===== src/rtl/paper_pkg.sv =====
// paper_pkg: shared definitions for the paper processor control unit.
//   ADDR_W      - ROM address width (the ROM holds four 2-bit words)
//   OP_*        - opcode encodings; 2'b11 is the illegal opcode
//   state_t     - control FSM states
package paper_pkg;

  localparam int ADDR_W = 2;

  localparam logic [1:0] OP_INC = 2'b00;
  localparam logic [1:0] OP_JNO = 2'b01;
  localparam logic [1:0] OP_HLT = 2'b10;

  typedef enum logic [2:0] {
    ST_IDLE,
    ST_FETCH,
    ST_EXEC,
    ST_OPERAND,
    ST_HALT
  } state_t;

endpackage


===== src/rtl/sat_counter.sv =====
// sat_counter: saturating up-counter for the retired-instruction count.
// Ports:
//   clk    in     clock, rising edge
//   rst_n  in     asynchronous active-low reset
//   clr    in     synchronous clear (wins over inc)
//   inc    in     count one event
//   count  out    CNT_W-bit count, holds at all-ones
module sat_counter #(
  parameter int CNT_W = 8
) (
  input  logic             clk,
  input  logic             rst_n,
  input  logic             clr,
  input  logic             inc,
  output logic [CNT_W-1:0] count
);

  localparam logic [CNT_W-1:0] CNT_MAX = {CNT_W{1'b1}};

  logic [CNT_W-1:0] count_reg;

  always_ff @(posedge clk or negedge rst_n) begin
    if (!rst_n) begin
      count_reg <= '0;
    end else if (clr) begin
      count_reg <= '0;
    end else if (inc && (count_reg != CNT_MAX)) begin
      count_reg <= count_reg + {{(CNT_W-1){1'b0}}, 1'b1};
    end
  end

  assign count = count_reg;

endmodule


===== src/rtl/paper_cpu_ctrl.sv =====
// paper_cpu_ctrl: control unit of the paper processor. Drives the 2-bit
// ROM address, executes INC / JNO / HLT against an internal accumulator
// one instruction at a time.
// Ports:
//   clk          in   clock, rising edge
//   rst_n        in   asynchronous active-low reset
//   start        in   starts/restarts the program when idle or halted
//   rom_addr     out  ROM address (the PC register)
//   rom_data     in   ROM word at rom_addr, combinational
//   acc          out  accumulator
//   ov           out  carry out of the most recent INC
//   busy         out  high while an instruction is in flight
//   halted       out  high in HALT
//   illegal      out  opcode 11 was decoded since the last start
//   instr_count  out  retired instructions since the last start, saturating
module paper_cpu_ctrl
  import paper_pkg::*;
#(
  parameter int ACC_W = 4,
  parameter int CNT_W = 8
) (
  input  logic              clk,
  input  logic              rst_n,
  input  logic              start,
  output logic [ADDR_W-1:0] rom_addr,
  input  logic [1:0]        rom_data,
  output logic [ACC_W-1:0]  acc,
  output logic              ov,
  output logic              busy,
  output logic              halted,
  output logic              illegal,
  output logic [CNT_W-1:0]  instr_count
);

  localparam logic [ADDR_W-1:0] PC_ONE = {{(ADDR_W-1){1'b0}}, 1'b1};

  state_t            state_reg,   state_next;
  logic [ADDR_W-1:0] pc_reg,      pc_next;
  logic [1:0]        ir_reg,      ir_next;
  logic [ACC_W-1:0]  acc_reg,     acc_next;
  logic              ov_reg,      ov_next;
  logic              illegal_reg, illegal_next;
  logic              count_clr;
  logic              count_inc;
  logic [ACC_W:0]    acc_sum;

  // One extra bit captures the carry out of the all-ones -> zero wrap.
  assign acc_sum = {1'b0, acc_reg} + {{ACC_W{1'b0}}, 1'b1};

  always_ff @(posedge clk or negedge rst_n) begin
    if (!rst_n) begin
      state_reg   <= ST_IDLE;
      pc_reg      <= '0;
      ir_reg      <= '0;
      acc_reg     <= '0;
      ov_reg      <= 1'b0;
      illegal_reg <= 1'b0;
    end else begin
      state_reg   <= state_next;
      pc_reg      <= pc_next;
      ir_reg      <= ir_next;
      acc_reg     <= acc_next;
      ov_reg      <= ov_next;
      illegal_reg <= illegal_next;
    end
  end

  always_comb begin
    state_next   = state_reg;
    pc_next      = pc_reg;
    ir_next      = ir_reg;
    acc_next     = acc_reg;
    ov_next      = ov_reg;
    illegal_next = illegal_reg;
    count_clr    = 1'b0;
    count_inc    = 1'b0;

    case (state_reg)
      ST_IDLE, ST_HALT: begin
        if (start) begin
          pc_next      = '0;
          acc_next     = '0;
          ov_next      = 1'b0;
          illegal_next = 1'b0;
          count_clr    = 1'b1;
          state_next   = ST_FETCH;
        end
      end
      ST_FETCH: begin
        ir_next    = rom_data;
        state_next = ST_EXEC;
      end
      ST_EXEC: begin
        case (ir_reg)
          OP_INC: begin
            {ov_next, acc_next} = acc_sum;
            pc_next    = pc_reg + PC_ONE;
            count_inc  = 1'b1;
            state_next = ST_FETCH;
          end
          OP_JNO: begin
            // Step onto the operand word; it is read in OPERAND.
            pc_next    = pc_reg + PC_ONE;
            state_next = ST_OPERAND;
          end
          OP_HLT: begin
            count_inc  = 1'b1;
            state_next = ST_HALT;
          end
          default: begin
            illegal_next = 1'b1;
            state_next   = ST_HALT;
          end
        endcase
      end
      ST_OPERAND: begin
        // pc_reg points at the operand; "not taken" skips past it.
        pc_next    = ov_reg ? (pc_reg + PC_ONE) : rom_data;
        count_inc  = 1'b1;
        state_next = ST_FETCH;
      end
      default: begin
        state_next = ST_IDLE;
      end
    endcase
  end

  sat_counter #(
    .CNT_W (CNT_W)
  ) u_sat_counter (
    .clk   (clk),
    .rst_n (rst_n),
    .clr   (count_clr),
    .inc   (count_inc),
    .count (instr_count)
  );

  assign rom_addr = pc_reg;
  assign acc      = acc_reg;
  assign ov       = ov_reg;
  assign illegal  = illegal_reg;
  assign busy     = (state_reg == ST_FETCH) || (state_reg == ST_EXEC) ||
                    (state_reg == ST_OPERAND);
  assign halted   = (state_reg == ST_HALT);

endmodule


===== config.mk =====
export PLATFORM = ihp-sg13g2
export DESIGN_NAME = paper_cpu_ctrl
export DESIGN_NICKNAME = d
export VERILOG_FILES = /design/src/rtl/paper_pkg.sv /design/src/rtl/sat_counter.sv /design/src/rtl/paper_cpu_ctrl.sv
export SDC_FILE = /design/constraint.sdc
export NUM_CORES = 1
export LEC_CHECK = 0
export BUFFER_PORTS_ARGS = -buffer_cell sg13g2_buf_2
export CAP_MARGIN = 30
export CORE_MARGIN = 24
export CORE_UTILIZATION = 45
export CTS_CLUSTER_DIAMETER = 200
export CTS_CLUSTER_SIZE = 7
export DETAILED_ROUTE_END_ITERATION = 10
export MAX_ROUTING_LAYER = Metal4
export PLACE_DENSITY = 0.68
export SLEW_MARGIN = 20
export SYNTH_ARGS = -nofsm -noshare
export SYNTH_HDL_FRONTEND = slang
export SYNTH_SLANG_ARGS = --single-unit

===== constraint.sdc =====
create_clock -name clk -period 1.4 [get_ports clk]
set_input_delay 0.07 -clock clk [delete_from_list [all_inputs] [get_ports clk]]
set_output_delay 0.07 -clock clk [all_outputs]
set_load 0.05 [all_outputs]

==> metrics.txt, run 1 <==
status completed; CTS tree built; crit-path cells nand4_1, nor4_2, nor2b_1, a221oi_1; Residual DRC 0; Max Fclk 0.9785 GHz; Metal3 Usage GRT 6.442%; I/O pin total 23; Crit Path Category reg2reg; Layout area overhead 11.86%; cell area after synthesis 0.002005 mm2; drt initial violations 45; Leakage Power 136.8 nW; Distinct cells, synth 24; initial core utilization 46.76%; Inserted Clock Buffers 5; Flop pwr share 54.9%; via count 905; Compound-Gate Fraction of Synth Area 12.39%; Root Driver buf_2; Post-Route Setup TNS 0 ps; global-route wire length before repair 5644 um; Detail Route Antenna Nets 0; Tap Count 0; Core Footprint 0.004287 mm2; Net Sw Power 0.0007531 W; final-layout fill cell count 252; Setup Buffers After CTS 0; Total Die Area 0.01317 mm2; clock group share of total power 9.6%; WP data required 1470 ps; register area share after synthesis 51.32%; Power Density 960.4 mW/mm2; share of cells above drive strength 1 21.71%; global route hottest layer Metal2; internal power 0.001401 W; H-tree Lvls 2; Hold WS 67.09 ps; non-filler cells, final 152; Worst EP arrival 1090 ps; Hold WC Path Type in2reg; FF+latch count, synth 21; GR Overflow Total 0; final setup fails 0; vias per cell 5.954; crit-path leading delay family simple AND/OR/NAND/NOR gates; XOR/XNOR Fraction of Synth Area 2.172%; final hold violations 0; # clock sinks 21; largest family of logic cells by synthesized area simple AND/OR/NAND/NOR gates; share of the synthesized area in the top cell type 51.32%; Yosys top cell by area dfrbpq_1; MaxCap Viol Count 0; PostCTS Resize Cnt 0; startpoint types register; final RePlAce weighted congestion 0.5787; GR Util All Layers 5.624%; DRT Pass-1 Iters 4; Synth area leaders dfrbpq_1 51%, nand2_1 5.4%, a21oi_1 4.1%; Worst-Margin Slew 280.7 ps; fin nets 156; Buf/Inv on CP 0; CP Capture Type register; Sw Ratio 34.97%; Placed Instances 144; fin util 52.31%; dpl hpwl 2860 um; Metal2 usage 10.06%; post-synthesis mux area share 2.715%; Metal4 Use GR 0.1117%; max-fanout violation count 0; combinational power share 35.4%; post-synth net total 125; min cycle time layout 1022 ps; I/O Buffers 22; Ys Warns 1; vias in the first global route 902; routed wire length 3687 um; skew final 5.289 ps; Slew headroom 88.81%; initial antenna violation count 0; clock latency on the worst-skew pair 200 ps; worst slack at placement 405.9 ps; die width 114.8 um; Slowest cell on crit path dfrbpq_1; maximum VDD drop 14.76 mV; Die Y-Extent 114.8 um; Max Transition Viols Final 0; Post-CTS Hold Fix Bufs 0; simple logic cell fraction of the synthesized area 26.70%; largest net degree at the start of global routing 9; CP max stage delay 260 ps; period utilization 73.00%; RSZ-0062 raised after global routing no; Longest Clk Path Bufs 2; row cnt 17; Largest register FFs 8; Final WS setup 378.0 ps; worst-path maximum fanout 6; # diodes 0; WL/cell 24.26 um; Syn Area/Cell 16.71 um2; cell count after synthesis 120; clock slew at reported path FFs 60 ps
-- kinds of logic (layout without fill, tap and decap cells) --
group	count (synthesis)	after routing
flops	21	21
buf+inv	10	42
simple gates	58	58
compound gates	25	25
xor+xnor	3	3
mux	3	3
-- worst min-delay path: cells and delay by family --
| kind | cells | cell delay [ps] |
|---|---|---|
| buffers and inverters | 1 | 60 |
| and+or+nand+nor | 2 | 90 |
-- power by group through the flow --
stage	Clock [W]	Sequential (W)	Combinational, W
global route	0.000236	0.00120	0.000833
CTS	0.000214	0.00118	0.000776
global placement	0	0.00119	0.000763
detailed placement	0	0.00120	0.000776
floorplan	0	0.00133	0.000456
finish	0.000207	0.00118	0.000763
-- final timing paths --
check	from	slack (ps)	end	cells after the start
worst max-delay path	u_sat_counter.count[0]	380	u_sat_counter.count[6]	4
worst min-delay path	rom_data[0]	70	rom_addr[0]	3
worst max register to register	u_sat_counter.count[0]	380	u_sat_counter.count[6]	4
worst min register to register	illegal	300	illegal	2
max in group asynchronous	rst_n	990	u_sat_counter.count[5]	2
min in group asynchronous	rst_n	110	state_reg[1]	1
-- area by class of cell --
class                      count  area (um2)  area share [%]
clock buffer                   5       45.36           2.023
clock inverter                 3       16.33          0.7282
inverter                       9       48.99           2.184
multi-input combinational     89       881.8           39.32
sequential                    21        1029           45.87
timing repair buffer          25       221.4           9.871
-- cells in the final DEF (no fill, tap or decap) --
cell	n
a221oi_1	2
nand3_1	5
dfrbpq_1	21
o21ai_1	9
buf_2	27
a22oi_1	4
nor2_1	8
buf_1	3
xor2_1	1
nand4_1	2
nor4_2	2
inv_1	12
or2_1	2
nor2b_1	6
and3_1	2
nor3_1	5
mux2_1	3
xnor2_1	2
a21oi_1	9
nand2b_1	3
nand2b_2	2
and2_1	4
nor2_2	2
a21o_1	1
nand2_1	15
-- per-layer routing --
metal,vias to the layer above,wire length [um]
Metal5,-,0
Metal4,0,63
Metal3,10,1604
Metal2,404,2019
Metal1,491,-
-- metrics by stage --
step	total power [W]	cell area [um2]
after floorplan	0.001789	2005
after global placement	0.001954	2181
after detailed placement	0.001973	2181
after CTS	0.002174	2243
after global routing	0.002272	2243
final	0.002154	2243
-- synthesized netlist by cell type --
| cell | number |
|---|---|
| and2_1 | 4 |
| nor2_1 | 8 |
| nand2_1 | 15 |
| a21oi_1 | 9 |
| nor3_1 | 5 |
| a22oi_1 | 4 |
| a221oi_1 | 2 |
| a21o_1 | 1 |
| dfrbpq_1 | 21 |
| o21ai_1 | 9 |
| nor2b_1 | 6 |
| nand2b_1 | 3 |
| xnor2_1 | 2 |
| buf_16 | 1 |
| or2_1 | 2 |
| nor4_2 | 2 |
| nand2b_2 | 2 |
| inv_1 | 9 |
| mux2_1 | 3 |
| nand3_1 | 5 |
| xor2_1 | 1 |
| and3_1 | 2 |
| nand4_1 | 2 |
| nor2_2 | 2 |
Note: power is estimated with default switching activity, not from simulation.
==> inputs of run 2 (changes only) <==
--- a/config.mk
+++ b/config.mk
@@ -13,7 +13,7 @@
 export CTS_CLUSTER_SIZE = 7
 export DETAILED_ROUTE_END_ITERATION = 10
 export MAX_ROUTING_LAYER = Metal4
-export PLACE_DENSITY = 0.68
+export PLACE_DENSITY = 0.71
 export SLEW_MARGIN = 20
 export SYNTH_ARGS = -nofsm -noshare
 export SYNTH_HDL_FRONTEND = slang
==> constraint.sdc (replaced) <==
create_clock -name clk -period 0.9 [get_ports clk]
set_input_delay 0.045 -clock clk [delete_from_list [all_inputs] [get_ports clk]]
set_output_delay 0.045 -clock clk [all_outputs]
set_load 0.05 [all_outputs]
==> run 2 against run 1 <==
  * The flow now finishes with violations (setup timing)
  * Critical endpoint unchanged
  * Combinational power rose by 110%
  * Design area rose by 14%
  * Register-to-register slack got worse by 420 ps
  * Count of clock-buffer cells in the layout did not move
  * Fmax rose by 8.9%
  * Final cell count rose by 18%
  * Via count rose by 11%
==> metrics.txt, run 2 (same netlist as run 1, synthesis figures left out) <==
# diodes 0; most frequent cells in the layout 32 x buf_2, 22 x buf_1, 14 x nand2_1, 12 x inv_1, 11 x dfrbpq_2; CP Capture Type register; dpl hpwl 3213 um; maximum VDD drop 13.37 mV; max-fanout violation count 0; largest net degree at the start of global routing 9; worst slack at placement -65.75 ps; status complete, but fails checks; Max Fclk 1.066 GHz; Residual DRC 0; Power Density 1456 mW/mm2; RSZ-0062 raised after global routing yes; Crit Path Category reg2reg; drt initial violations 72; Core Footprint 0.004287 mm2; Slowest cell on crit path dfrbpq_2; WP data required 990 ps; GR Util All Layers 6.566%; beginning of the critical path u_sat_counter.count[2]; Metal4 Use GR 0%; Max Transition Viols Final 0; Final WS setup -38.18 ps; most common cell after layout, fill and taps aside buf_2; H-tree Lvls 2; Die Y-Extent 114.8 um; Hold WC Path Type in2reg; # clock sinks 21; row cnt 17; MaxCap Viol Count 0; routed wire length 4110 um; Tap Count 0; Metal2 usage 13.56%; via count 1,009; vias per cell 5.637; startpoint types register; Worst EP arrival 1030 ps; final hold violations 0; Leakage Power 119.9 nW; skew final 10.38 ps; worst r2r src u_sat_counter.count[2]; failing checks setup timing; period utilization 104.2%; I/O Buffers 22; Detail Route Antenna Nets 0; global route hottest layer Metal2; clock latency on the worst-skew pair 210 ps; Slew headroom 92.08%; Hold Path Stages 2; fin nets 183; WL/cell 22.96 um; fin util 59.80%; initial antenna violation count 0; final RePlAce weighted congestion 0.5561; Longest Clk Path Bufs 2; Inserted Clock Buffers 5; Worst-Margin Slew 198.6 ps; Largest register FFs 8; crit-path cells nand4_1, nor4_2, nor2b_1, a221oi_1; Placed Instances 163; global-route wire length before repair 6458 um; worst-path maximum fanout 4; Hold WS 35.40 ps; DRT Pass-1 Iters 4; initial core utilization 46.76%; Total Die Area 0.01317 mm2; CTS tree built; GR Overflow Total 0; I/O pin total 23; die width 114.8 um; share of cells above drive strength 1 35.75%; Hold Startpoint start; CP max stage delay 200 ps; Worst R2R Path Depth 4; Root Driver buf_2; vias in the first global route 1,039; clock slew at reported path FFs 70 ps; Layout area overhead 27.87%; final setup fails 6; non-filler cells, final 179; Metal3 Usage GRT 6.245%; min cycle time layout 938.2 ps
[run 2: final cells by class]
class                   instances  area, um2
fillers                       239       1724
flip-flops and latches         21       1049
multi-input cells              89      938.0
repair buffers                 52      466.3
inverters                       9      48.99
clock buffers                   5      45.36
clock inverters                 3      16.33
[run 2: report_power, final]
group / total, W / switching (W) / internal (W)
Clock: 0.000332 / 0.000211 / 0.000121
Combinational: 0.00160 / 0.000942 / 0.000657
Sequential: 0.00180 / 0.000151 / 0.00165
Total: 0.00373 / 0.00130 / 0.00243
[run 2: metrics by stage]
step | total power (W) | area, um2 | setup TNS [ps]
5_1_grt | 0.003968 | 2564 | -866.8
6_report | 0.003734 | 2564 | -84.31
3_3_place_gp | 0.003181 | 2355 | -6.057
3_5_place_dp | 0.003226 | 2355 | -190.7
2_1_floorplan | 0.002795 | 2019 | -84.10
4_1_cts | 0.003580 | 2453 | -131.8
[run 2: repair_timing]
action,4_1_cts,5_1_grt
cloned,0,0
endpoints found under the hold margin,0,0
endpoints found under the setup margin,7,20
gates resized for setup,5,17
hold buffers,0,0
pin swaps,4,4
setup buffers,2,6
[run 2: final timing paths]
check	endpoint	slack (ps)
max in group asynchronous	acc[3]	620
setup reg to reg	u_sat_counter.count[6]	-40
hold / removal	state_reg[2]	40
min in group asynchronous	ov	70
setup / recovery	u_sat_counter.count[6]	-40
hold reg to reg	illegal	300
[run 2: layer usage]
| metal | vias to the layer above | wire length (um) |
|---|---|---|
| Metal1 | 545 | - |
| Metal5 | - | 0 |
| Metal3 | 20 | 1532 |
| Metal4 | 0 | 89 |
| Metal2 | 444 | 2488 |
[run 2: critical path, delay by kind of cell, from the launching register on]
family,cells,cell delay [ps]
AND/OR/NAND/NOR,3,530
flip-flops,1,200
AO/OA/AOI/OAI,1,80
